===== src/rtl/image_row_readout_ctrl.sv =====
// Row readout sequencer: takes pixels over valid/ready, shifts them MSB-first into the
// image-row shift register, strobes a parallel load per row and flags frame completion.
module image_row_readout_ctrl #(
    parameter int IMAGE_SIZE = 1024
) (
    input  logic                          clk,
    input  logic                          reset,
    input  logic                          start,
    input  logic                          abort,
    input  logic [7:0]                    pix_data,
    input  logic                          pix_valid,
    output logic                          pix_ready,
    output logic                          sr_shift_in,
    output logic                          sr_shift_en,
    output logic                          sr_load,
    output logic                          busy,
    output logic                          row_done,
    output logic                          frame_done,
    output logic [$clog2(IMAGE_SIZE)-1:0] row_idx
);

    localparam int PIXEL_BITS = 8;
    localparam int ROW_W      = $clog2(IMAGE_SIZE);
    // One extra bit so the counter can hold IMAGE_SIZE itself ("all pixels accepted").
    localparam int PX_W       = $clog2(IMAGE_SIZE + 1);

    localparam logic [2:0]       LAST_BIT = 3'(PIXEL_BITS - 1);
    localparam logic [PX_W-1:0]  PX_FULL  = PX_W'(IMAGE_SIZE);
    localparam logic [ROW_W-1:0] ROW_LAST = ROW_W'(IMAGE_SIZE - 1);

    typedef enum logic [1:0] {
        IDLE,
        SHIFT,
        LOAD
    } state_t;

    state_t                state;
    logic [PIXEL_BITS-1:0] pix_q;
    logic                  pix_full;
    logic [2:0]            bit_cnt;
    logic [PX_W-1:0]       px_cnt;
    logic                  last_bit;
    logic                  accept;

    assign last_bit = (bit_cnt == LAST_BIT);

    // A new byte can enter when the holding register is empty or is shifting its final bit.
    assign pix_ready = (state == SHIFT) && (px_cnt != PX_FULL) && (!pix_full || last_bit);
    assign accept    = pix_valid && pix_ready;

    always_ff @(posedge clk or posedge reset) begin
        if (reset) begin
            state    <= IDLE;
            pix_q    <= '0;
            pix_full <= 1'b0;
            bit_cnt  <= '0;
            px_cnt   <= '0;
            row_idx  <= '0;
        end else if (abort) begin
            state    <= IDLE;
            pix_full <= 1'b0;
            bit_cnt  <= '0;
            px_cnt   <= '0;
            row_idx  <= '0;
        end else begin
            case (state)
                IDLE: begin
                    if (start) begin
                        state    <= SHIFT;
                        pix_full <= 1'b0;
                        bit_cnt  <= '0;
                        px_cnt   <= '0;
                        row_idx  <= '0;
                    end
                end

                SHIFT: begin
                    if (accept) begin
                        pix_q  <= pix_data;
                        px_cnt <= px_cnt + PX_W'(1);
                    end
                    // The bit counter only advances while a byte is present, so a stall holds it at 0.
                    if (pix_full) begin
                        bit_cnt <= bit_cnt + 3'd1;
                        if (last_bit) begin
                            pix_full <= accept;
                            if (px_cnt == PX_FULL) begin
                                state <= LOAD;
                            end
                        end
                    end else if (accept) begin
                        pix_full <= 1'b1;
                    end
                end

                LOAD: begin
                    px_cnt <= '0;
                    if (row_idx == ROW_LAST) begin
                        state <= IDLE;
                    end else begin
                        row_idx <= row_idx + ROW_W'(1);
                        state   <= SHIFT;
                    end
                end

                default: state <= IDLE;
            endcase
        end
    end

    assign busy        = (state != IDLE);
    assign sr_shift_en = (state == SHIFT) && pix_full;
    assign sr_shift_in = sr_shift_en & pix_q[LAST_BIT - bit_cnt];
    assign sr_load     = (state == LOAD);
    assign row_done    = (state == LOAD);
    assign frame_done  = (state == LOAD) && (row_idx == ROW_LAST);

endmodule

===== config.mk =====
export PLATFORM = asap7
export DESIGN_NAME = image_row_readout_ctrl
export DESIGN_NICKNAME = d
export VERILOG_FILES = /design/src/rtl/image_row_readout_ctrl.sv
export SDC_FILE = /design/constraint.sdc
export NUM_CORES = 1
export LEC_CHECK = 0
export BUFFER_PORTS_ARGS = -buffer_cell BUFx2_ASAP7_75t_R
export CAP_MARGIN = 5
export CORE_MARGIN = 1
export CORE_UTILIZATION = 40
export CORNER = WC
export DETAILED_ROUTE_END_ITERATION = 10
export PLACE_DENSITY_LB_ADDON = 0.25
export SLEW_MARGIN = 20
export SYNTH_ARGS = -nofsm -noshare
export SYNTH_HDL_FRONTEND = slang
export SYNTH_SLANG_ARGS = --single-unit

===== constraint.sdc =====
# times in ps, capacitances in fF
create_clock -name clk -period 420 [get_ports clk]
set_input_delay 21 -clock clk [delete_from_list [all_inputs] [get_ports clk]]
set_output_delay 21 -clock clk [all_outputs]
set_load 5 [all_outputs]

==> After elaboration in Yosys (flattened, before gate mapping) <==
Cells that the tools add are included.
{ "totals": {"reg_bits": 35, "wordCells": 70, "in_bits": 13} }
{ "op_classes": {"n_reduce_logical": 18, "muxes": 27, "eq_ne": 12, "n_lt_le_gt_ge": 1, "bitwise_logic": 2, "add_sub_neg": 4} }
{ "ops": {"columns": ["cell", "count"], "rows": [
  ["$mux W11", 3],
  ["$pmux W11 S3", 1],
  ["$mux W10", 3],
  ["$pmux W10 S2", 1],
  ["$ne A3 B3 Y1 const B", 5],
  ["$reduce_and A3 Y1", 4],
  ["$add A11 B1 Y11 const B", 1],
  ["$eq A11 B11 Y1 const B", 1],
  ["$ne A11 B11 Y1 const B", 1],
  ["$add A10 B1 Y10 const B", 1],
  ["$eq A10 B10 Y1 const B", 1],
  ["$mux W2", 5],
  ["$mux W3", 3],
  ["$mux W1", 7],
  ["$pmux W2 S3", 1],
  ["$pmux W3 S2", 1],
  ["$reduce_bool A3 Y1", 2],
  ["$logic_and A1 B1 Y1", 5],
  ["$lt A3 B4 Y1 const B", 1],
  ["$reduce_and A4 Y1", 1],
  ["$reduce_bool A4 Y1", 1],
  ["$add A3 B1 Y3 const B", 1],
  ["$bmux W1 S3", 1],
  ["$eq A3 B3 Y1 const B", 1],
  ["other kinds (12)", 12]
]} }

==> Longest topological paths before layout <==
Gate-level depths: netlist of run 1.
{ "logic_depth": {"word_depth": 8, "depth_mapped": 7, "depth_no_buf": 5} }

==> Worst setup path before layout of run 1 <==
OpenSTA, ideal clock, no wires.
{ "synth_path": {"kind": "register -> register", "start": "reg bit_cnt[1]", "end": "reg px_cnt[5]", "path_stages_with_launch": 7, "path_slack_ps": -13.6, "n_path_buf": 1, "setup_ps": 35.0, "required_time_ps": 385.0, "arrival_time_ps": 398.6, "path_cell_list": "DFFASRHQNx1 OR3x1 AO211x2 OR4x2 BUFx6f OAI21x1 OA31x2"} }
{ "synth_between": {"elab_chain_len": 6} }
{ "synth_lines": {"columns": ["item", "line_no", "source"], "rows": [
  ["start, declared", "40", "logic [2:0] bit_cnt;"],
  ["start signal, assigned", "84", "bit_cnt <= bit_cnt + 3'd1;"],
  ["$eq A3 B3 Y1", "45", "assign last_bit = (bit_cnt == LAST_BIT);"],
  ["$logic_or A1 B1 Y1", "48", "assign pix_ready = (state == SHIFT) && (px_cnt != PX_FULL) && (!pix_full || last_bit);"],
  ["$logic_and A1 B1 Y1", "48", null],
  ["$logic_and A1 B1 Y1", "49", "assign accept = pix_valid && pix_ready;"],
  ["$ne A3 B3 Y1 (no line)", null, null],
  ["$reduce_and A3 Y1 (no line)", null, null],
  ["end signal, assigned", "80", "px_cnt <= px_cnt + PX_W'(1);"],
  ["end, declared", "41", "logic [PX_W-1:0] px_cnt;"]
]} }
No other way between the ends.
A chain may end at the register's enable or synchronous reset.

==> Worst setup path in the final report of run 1 <==
{ "layout_path": {"start": "reg bit_cnt[0]", "end": "reg px_cnt[5]"} }
The elaborated chain is that of the path after synthesis.

==> flow_summary_export.csv, run 1 <==
group,metric,value,unit
pwr,power.density,5020,nW/µm²
detailed_routing,drc,0,
final_layout,syn2layout_area_growth,35.4,%
final_layout,nFillCells,444,
placed_design,hpwl,480,µm
logic_synthesis,netlist_top_cells_area,"DFFASRHQNx1 (42%), AO21x1 (6.6%), OA21x2 (6.4%)",
clock_network,cts_max_level,2,
detailed_routing,final_antenna_net_count,0,
setup_path,arrival,484,ps
setup_path,reg2reg_from,"bit_cnt[0]$_DFFE_PP0P_",
final_layout,final_core_util,0.565,
sta,holdWs,19.3,ps
flow_run,maxCapViolations,0,
sta,final_hold_viol_count,0,
setup_path,path_class,"reg -> reg",
pwr,p_int,0.143,mW
sta,tns,-104,ps
setup_path,endpoint_kind,"register",
detailed_routing,drtIter0Drc,54,
detailed_routing,drt_first_pass_iters,3,
worst_hold_path,hp-class,"in -> reg",
worst_hold_path,min_from,"pix_data[2]",
sta,worst_slack,-13.5,ps
clock_network,cts_buffer_depth,2,
pwr,p_leak,496,nW
clock_network,cts_sinks,35,
global_routing,grt_max_degree,36,
placed_design,globalplace.congestion,0.527,
detailed_routing,viasPerCell,6.06,
placed_design,pre_cts_ws,6.39,ps
floorplanning,chipHeight,10.9,µm
detailed_routing,wl,676,µm
sta,fmax,2310,MHz
detailed_routing,routedWlPerCell,1.56,µm
floorplanning,rows,32,
logic_synthesis,synth-seq-cells,35,
pwr,vdd_drop_max,1.51,mV
floorplanning,coreArea,76.5,µm²
logic_synthesis,synth_warnings,1,
logic_synthesis,syn_area_per_cell,0.134,µm²
pwr,p_clk_frac,0.223,
sta,rsz0062_at_grt,"yes",
final_layout,layout.cells.non_filler,432,
final_layout,antenna_cells,0,
final_layout,fin_area,43.2,µm²
sta,drv_slew,0,
placed_design,placed_cells,389,
floorplanning,start_util,0.417,
pwr,seqPwrFrac,0.361,
sta,fin_crit_sh,1.03,
global_routing,track_usage,0.0677,
setup_path,start_kind,"register",
sta,fin_crit,433,ps
logic_synthesis,synth-seq-area-share,0.416,
final_layout,layout_commonest_cell,"BUFx2",
final_layout,drive_gt1_frac,0.451,
placed_design,place_area,39.0,µm²
setup_path,worstPathRequired,470,ps
setup_path,crit_fanout,5,
detailed_routing,vias,2620,
logic_synthesis,synth_cell_type_count,31,
pwr,swShare,0.341,
clock_network,clock_latency,78,ps
placed_design,io_buffers,29,
logic_synthesis,async_flop_share,1.00,
logic_synthesis,synth_top_area_frac,0.416,
global_routing,grt_pass1_wl,1.07,mm
setup_path,worstSetupStartpoint,"bit_cnt[0]$_DFFE_PP0P_",
sta,maxSlewHeadroom,0.695,
pwr,p_sw,0.0739,mW
clock_network,cts_tree,"done",
clock_network,cts_root_buf,"BUFx2",
clock_network,path_clk_slew,48,ps
sta,setup_violations,18,
floorplanning,die_w,10.9,µm
outcome,status,"complete, but fails checks",
global_routing,grt_overflow,0,
pwr,pwr-share-comb,0.415,
sta,tightest_slew,97.6,ps
logic_synthesis,synth_cells,239,
sta,skew,8.27,ps
pwr,total_power,0.217,mW
clock_network,cts_inserted_buffers,5,
outcome,failed_checks,"negative setup slack",
floorplanning,ioPinCount,30,
final_layout,final_cell_mix,"BUFx2 (91), DFFASRHQNx1 (35), TIEHIx1 (35), INVx1 (31), AO21x1 (24)",
logic_synthesis,yosysTopAreaCell,"DFFASRHQNx1",
logic_synthesis,synthFlopType,"DFFASRHQNx1",
logic_synthesis,syn-cell-area,31.9,µm²
final_layout,final_nets,380,
floorplanning,die_area,120,µm²
global_routing,grt_pass1_vias,2351,
==> synthesized netlist by cell type, drive strengths merged (7+ instances only) <==
cell	number
OR3	16
OR4	7
INV	34
BUF	12
AO21	24
OAI21	9
OA21	20
OR2	13
OA211	7
NAND2	16
DFFASRHQN	35
AND3	9
==> power groups by stage <==
stage | Clock [mW] | Sequential [mW] | Combinational, mW
floorplan | 0 | 0.0802 | 0.0663
finish | 0.0485 | 0.0785 | 0.0902
global placement | 0 | 0.0794 | 0.0781
CTS | 0.0494 | 0.0776 | 0.0836
detailed placement | 0 | 0.0797 | 0.0786
global route | 0.0525 | 0.0792 | 0.0941
==> state kept, by name, summed over array words and instances (netlist names) <==
signal,flops
pix_q,8
pix_full,1
bit_cnt,3
row_idx,10
state,2
px_cnt,11
==> final cells by class <==
| type | count | area (µm²) | area share |
|---|---|---|---|
| multi-input cells | 157 | 16.4 | 0.378 |
| flip-flops and latches | 35 | 13.3 | 0.307 |
| repair buffers | 99 | 7.89 | 0.182 |
| well taps | 64 | 1.87 | 0.0432 |
| inverters | 34 | 1.53 | 0.0354 |
| tie cells | 35 | 1.53 | 0.0354 |
| clock buffers | 8 | 0.787 | 0.0182 |
==> layer usage <==
metal	global-route usage	wire, µm
M3	0.132	341
M5	0.0193	15
M4	0.0193	40
M6	0	0
M7	0	0
M2	0.160	279
==> worst paths after layout <==
check	to	slack, ps	cells past startpoint
max	px_cnt[5]$_DFFE_PP0P_	-13	6
max reg2reg	px_cnt[5]$_DFFE_PP0P_	-13	6
max in group asynchronous	row_idx[8]$_DFFE_PP0P_	298	6
min in group asynchronous	px_cnt[4]$_DFFE_PP0P_	28	5
min reg2reg	pix_q[3]$_DFFE_PP0P_	104	2
min	pix_q[2]$_DFFE_PP0P_	19	4
==> timing repair <==
item,4_1_cts,5_1_grt
gates cloned,1,1
hold endpoints to repair,34,8
setup buffers,8,6
pin swaps,3,10
resized for setup,8,13
hold buffers,15,2
setup endpoints to repair,6,25
==> worst max-delay path, cell delays in order (launching register included) <==
cell and delay, ps:
DFFASRHQNx1 108, OR3x1 60, AO211x2 45, OR4x2 93
BUFx6f 42, OAI21x1 18, OA31x2 41
==> kinds of logic after synthesis <==
group / after synthesis / share of synthesized area
AOI/OAI and AO/OA: 73 / 0.254
and+or+nand+nor: 84 / 0.246
other: 1 / 0.00137
DFF: 35 / 0.416
buffers and inverters: 46 / 0.0822
Power figures use the tool's default switching activity.
==> run 2: changes to the inputs <==
==> constraint.sdc (replaced) <==
# times in ps, capacitances in fF
create_clock -name clk -period 420 [get_ports clk]
set_input_delay 42 -clock clk [delete_from_list [all_inputs] [get_ports clk]]
set_output_delay 42 -clock clk [all_outputs]
set_load 5 [all_outputs]
==> run 2 against run 1 <==
Effect of this change: the flow still finishes with violations (negative setup slack); global-route usage is 0.095 points lower; utilization is 0.076 points lower; non-clock buffer count is 3 lower; sequential power is 2% lower; cell count is 0.69% lower; critical endpoint is now frame_done; highest routed layer unchanged.
==> flow_summary_export.csv, run 2 (synthesis gave the netlist of run 1 again) <==
group,metric,value,unit
global_routing,grt_pass1_wl,1.06,mm
floorplanning,die_area,120,µm²
final_layout,final_cell_mix,"BUFx2 (84), DFFASRHQNx1 (35), TIEHIx1 (35), INVx1 (32), AO21x1 (24)",
clock_network,cts_sinks,35,
detailed_routing,route.m3.wl,336,µm
clock_network,cts_max_level,2,
global_routing,grt_max_degree,36,
pwr,power.density,5040,nW/µm²
setup_path,endpoint_kind,"output pin",
detailed_routing,m2_length,259,µm
final_layout,regMostFlops,"px_cnt",
pwr,vdd_drop_max,1.44,mV
global_routing,track_usage,0.0668,
floorplanning,die_w,10.9,µm
sta,fin_crit_sh,1.08,
detailed_routing,m4_length,54,µm
sta,tns,-222,ps
outcome,status,"complete, but fails checks",
detailed_routing,routedWlPerCell,1.55,µm
placed_design,globalplace.congestion,0.527,
final_layout,antenna_cells,0,
sta,skew,6.68,ps
setup_path,worstPathRequired,378,ps
floorplanning,start_util,0.417,
clock_network,cts_tree,"done",
placed_design,io_buffers,29,
final_layout,final-seq-area,13.3,µm²
sta,holdWs,15.5,ps
setup_path,path_class,"reg -> out",
setup_path,start_kind,"register",
detailed_routing,drtIter0Drc,55,
clock_network,cts_inserted_buffers,5,
final_layout,largest_reg_flops,11,
final_layout,largestRegisters,"px_cnt: 11 flops, row_idx: 10 flops, pix_q: 8 flops",
sta,fin_crit,453,ps
sta,final_hold_viol_count,0,
final_layout,layout.cells.non_filler,429,
detailed_routing,vias,2603,
setup_path,r2r_cells,7,
sta,worst_slack,-32.5,ps
sta,setup_violations,13,
floorplanning,coreArea,76.5,µm²
setup_path,crit_fanout,2,
final_layout,final_nets,377,
global_routing,grt_overflow,0,
sta,fmax,2210,MHz
placed_design,pre_cts_ws,6.89,ps
detailed_routing,wl,665,µm
setup_path,arrival,411,ps
floorplanning,ioPinCount,30,
sta,tightest_slew,95.8,ps
placed_design,placed_cells,389,
floorplanning,chipHeight,10.9,µm
final_layout,layout_commonest_cell,"BUFx2",
final_layout,syn2layout_area_growth,35.3,%
detailed_routing,viasPerCell,6.07,
final_layout,drive_gt1_frac,0.438,
outcome,failed_checks,"negative setup slack",
detailed_routing,drt_first_pass_iters,3,
clock_network,cts_root_buf,"BUFx2",
floorplanning,rows,32,
clock_network,cts_buffer_depth,2,
clock_network,path_clk_slew,48,ps
sta,rsz0062_at_grt,"yes",
detailed_routing,drc,0,
worst_hold_path,hp-class,"in -> async",
global_routing,grt_pass1_vias,2354,
pwr,p_leak,498,nW
sta,drv_slew,0,
placed_design,hpwl,476,µm
detailed_routing,final_antenna_net_count,0,
clock_network,clock_latency,77,ps
final_layout,multi_input_area,16.3,µm²
flow_run,maxCapViolations,0,
sta,maxSlewHeadroom,0.701,
final_layout,nFillCells,421,
==> run 2: routing by layer <==
layer,GRT usage,vias to the layer above,part of all wire
M7,0,-,0
M6,0,0,0
M5,0.0169,0,0.023
M4,0.0199,22,0.081
M3,0.135,123,0.51
M2,0.153,1415,0.39
M1,-,1043,-
==> run 2: area by class of cell <==
type,count,area share
Multi-Input combinational cell,157,0.377
Sequential cell,35,0.307
Timing Repair Buffer,96,0.184
Tap cell,64,0.0432
Tie cell,35,0.0355
Inverter,34,0.0351
Clock buffer,8,0.0182
==> run 2: worst max-delay path, cell delays in order, from the launching register on <==
cell	delay, ps
DFFASRHQNx1	105
OR5x1	82
OR3x1	53
OR3x1	44
INVx1	14
BUFx3	35
==> run 2: report_power, final <==
part / internal [mW] / switching [mW] / total [mW]
registers: 0.0704 / 0.00656 / 0.0770
logic: 0.0498 / 0.0421 / 0.0923
clock network: 0.0238 / 0.0243 / 0.0481
==> run 2: worst paths after layout <==
check	startpoint	to	slack (ps)
max reg2reg	row_idx[2]$_DFFE_PP0P_	row_idx[8]$_DFFE_PP0P_	-23
min reg2reg	pix_q[3]$_DFFE_PP0P_	pix_q[3]$_DFFE_PP0P_	104
min	reset	px_cnt[6]$_DFFE_PP0P_	16
max	row_idx[2]$_DFFE_PP0P_	frame_done	-33
min in group clk	pix_data[0]	pix_q[0]$_DFFE_PP0P_	16
max in group asynchronous	reset	row_idx[9]$_DFFE_PP0P_	330
==> run 2: per-stage QoR <==
| step | power, mW | instance area (µm²) | util |
|---|---|---|---|
| floorplan | 0.147 | 33.4 | - |
| global placement | 0.157 | 39.0 | 0.510 |
| detailed placement | 0.158 | 39.0 | 0.510 |
| CTS | 0.211 | 41.3 | 0.540 |
| global route | 0.225 | 43.2 | 0.564 |
| finish | 0.217 | 43.2 | 0.564 |
==> run 2: timing repair <==
item / CTS / global route
cloned: 1 / 0
hold endpoints to repair: 6 / 2
pin swaps: 6 / 11
hold buffers: 5 / 2
gates resized for setup: 11 / 8
setup endpoints to repair: 7 / 21
setup buffers: 12 / 10
==> run 3: changes to the inputs <==
--- a/config.mk
+++ b/config.mk
@@ -5,8 +5,9 @@
 export SDC_FILE = /design/constraint.sdc
 export NUM_CORES = 1
 export LEC_CHECK = 0
+export ABC_AREA = 1
 export BUFFER_PORTS_ARGS = -buffer_cell BUFx2_ASAP7_75t_R
-export CAP_MARGIN = 5
+export CAP_MARGIN = 15
 export CORE_MARGIN = 1
 export CORE_UTILIZATION = 40
 export CORNER = WC
==> run 3 against run 2 <==
Effect of this change: synthesized cell count rose by 15%; highest routed layer unchanged; the run still ends with negative setup slack unresolved; sequential power up 5.5%; clock skew is 2.6 ps higher; final area increased by 6.3%; worst hold slack got worse by 5.1 ps; largest cell class unchanged.
==> flow_summary_export.csv, run 3 <==
group,metric,value,unit
outcome,status,"complete, but fails checks",
outcome,failed_checks,"negative setup slack",
sta,skew,9.27,ps
final_layout,syn2layout_area_growth,30.5,%
clock_network,cts_max_level,2,
sta,fin_crit,423,ps
global_routing,track_usage,0.0673,
floorplanning,die_area,129,µm²
final_layout,drive_gt1_frac,0.342,
sta,worst_slack,-3.14,ps
detailed_routing,vias,2717,
clock_network,cts_tree,"done",
setup_path,endpoint_kind,"output pin",
clock_network,path_clk_slew,55,ps
sta,tightest_slew,98.4,ps
sta,drv_slew,0,
setup_path,crit_chain,"BUFx3 > INVx3 > AO21x1 > AO21x1 > AO21x1 > AOI21x1 > BUFx3",
clock_network,cts_inserted_buffers,5,
setup_path,worstPathRequired,378,ps
setup_path,r2r_setup_slack,9,ps
floorplanning,ioPinCount,30,
floorplanning,chipHeight,11.4,µm
flow_run,maxCapViolations,0,
global_routing,grt_overflow,0,
setup_path,arrival,381,ps
setup_path,cpPeakStageDelay,96,ps
logic_synthesis,syn-cell-area,35.2,µm²
logic_synthesis,yosysTopAreaCell,"DFFASRHQNx1",
global_routing,grt_pass1_wl,1.12,mm
final_layout,layout_commonest_cell,"BUFx2",
pwr,p_leak,538,nW
sta,fmax,2360,MHz
final_layout,largest_reg_flops,11,
global_routing,grt_pass1_vias,2597,
worst_hold_path,hp-class,"in -> reg",
sta,setup_violations,3,
setup_path,crit_fanout,5,
clock_network,cts_buffer_depth,2,
detailed_routing,final_antenna_net_count,0,
setup_path,crit_top_cell,"AO21x1",
floorplanning,start_util,0.410,
final_layout,largestRegisters,"px_cnt: 11 flops, row_idx: 10 flops, pix_q: 8 flops",
sta,rsz0062_at_grt,"yes",
clock_network,clock_latency,78,ps
logic_synthesis,syn_area_per_cell,0.128,µm²
setup_path,critPathSlowestCell,"DFFASRHQNx1",
floorplanning,rows,34,
sta,maxSlewHeadroom,0.693,
detailed_routing,drtIter0Drc,30,
final_layout,final_core_util,0.535,
logic_synthesis,netlist_top_cells_area,"DFFASRHQNx1 (38%), OAI21x1 (12%), NAND2x1 (11%)",
logic_synthesis,synth_most_common_cell,"NAND2x1",
placed_design,hpwl,508,µm
final_layout,regMostFlops,"px_cnt",
placed_design,place_area,42.2,µm²
logic_synthesis,synth_cells,274,
pwr,total_power,0.247,mW
detailed_routing,m2_length,260,µm
detailed_routing,drt_first_pass_iters,4,
logic_synthesis,synthFlopType,"DFFASRHQNx1",
final_layout,fin_area,45.9,µm²
sta,fin_crit_sh,1.01,
final_layout,nFillCells,513,
logic_synthesis,synth_top_area_frac,0.377,
setup_path,start_kind,"register",
detailed_routing,routedWlPerCell,1.43,µm
placed_design,globalplace.congestion,0.551,
clock_network,cts_sinks,35,
detailed_routing,wl,663,µm
placed_design,io_buffers,29,
floorplanning,die_w,11.4,µm
detailed_routing,route.m3.wl,337,µm
final_layout,final_cell_mix,"BUFx2 (76), NAND2x1 (44), OAI21x1 (36), DFFASRHQNx1 (35), TIEHIx1 (35)",
detailed_routing,highest_layer,"M5",
detailed_routing,drc,0,
pwr,vdd_drop_max,2.60,mV
logic_synthesis,synthTopCellsByCount,"NAND2x1 (44), INVx1 (36), OAI21x1 (36)",
global_routing,grt_max_degree,36,
logic_synthesis,synth-seq-area-share,0.377,
logic_synthesis,synth-seq-cells,35,
sta,final_hold_viol_count,0,
pwr,power.density,5390,nW/µm²
logic_synthesis,async_flop_share,1.00,
floorplanning,coreArea,85.8,µm²
detailed_routing,viasPerCell,5.87,
logic_synthesis,synth_warnings,1,
final_layout,antenna_cells,0,
final_layout,final_nets,408,
detailed_routing,m4_length,39,µm
clock_network,cts_root_buf,"BUFx2",
setup_path,path_class,"reg -> out",
logic_synthesis,synth_cell_type_count,30,
-- run 3: cell count changes after synthesis, sizes merged, moves of 4 or more --
cell	before	now
OA21	20	6
BUF	12	8
NAND3	1	5
OR4	7	1
INV	34	44
OA211	7	0
OR3	16	12
OAI21	9	36
OR2	13	0
NAND2	16	50
NOR2	6	21
-- run 3: critical path: cells and delay by family (launching register included) --
family	cells	cell delay [ps]
flops	1	96
buf+inv	3	90
compound gates	4	118
-- run 3: what timing repair did --
action,in CTS,in global routing
resized for setup,10,8
endpoints found under the hold margin,8,9
pin swaps,4,5
setup buffers,16,2
hold buffers,8,3
setup endpoints to repair,3,14
gates cloned,0,0
-- run 3: per-layer routing --
layer | global-route usage | vias up
M7 | 0 | -
M4 | 0.0172 | 25
M5 | 0.0202 | 0
M2 | 0.148 | 1511
M3 | 0.141 | 93
M1 | - | 1088
M6 | 0 | 0
-- run 3: final cells by class --
type	count	area [µm²]	share of cell area
repair buffers	88	7.13	0.155
flip-flops and latches	35	13.3	0.289
tie cells	35	1.53	0.0334
multi-input cells	186	19.1	0.416
well taps	68	1.98	0.0432
inverters	44	2.13	0.0464
clock buffers	7	0.744	0.0162
-- run 3: final timing paths --
check,startpoint,endpoint,cells after the start
worst max-delay path,bit_cnt[0]$_DFFE_PP0P_,sr_shift_in,7
worst min-delay path,pix_data[7],pix_q[7]$_DFFE_PP0P_,4
worst max register to register,px_cnt[0]$_DFFE_PP0P_,px_cnt[6]$_DFFE_PP0P_,8
worst min register to register,pix_q[5]$_DFFE_PP0P_,pix_q[5]$_DFFE_PP0P_,1
max in group asynchronous,reset,px_cnt[8]$_DFFE_PP0P_,6
min in group asynchronous,reset,pix_q[0]$_DFFE_PP0P_,4
-- run 3: report_power, final --
part	internal [mW]	leakage, nW	switching (mW)
logic	0.0506	458	0.0658
registers	0.0716	68.5	0.00954
clock network	0.0236	12.3	0.0255
-- run 3: through the flow --
stage / worst slack [ps] / std cells / setup TNS [ps] / hold slack, ps
after floorplan: -11.5 / 308 / -40.1 / 51.6
after CTS: -5.55 / 456 / -13.5 / 1.81
after detailed placement: 6.59 / 425 / 0 / 79.8
final: -3.14 / 463 / -4.25 / 10.5
after global routing: -21.4 / 463 / -53.2 / 6.18
after global placement: 18.3 / 425 / 0 / 79.3
-- run 3: cell families (layout without fill, tap and decap cells) --
family,Yosys count,count (layout),synth area share
AO/OA/AOI/OAI,70,70,0.214
buffers and inverters,52,139,0.0830
flip-flops,35,35,0.377
XOR/XNOR,3,3,0.0137
AND/OR/NAND/NOR,113,113,0.310
other,1,35,0.00124
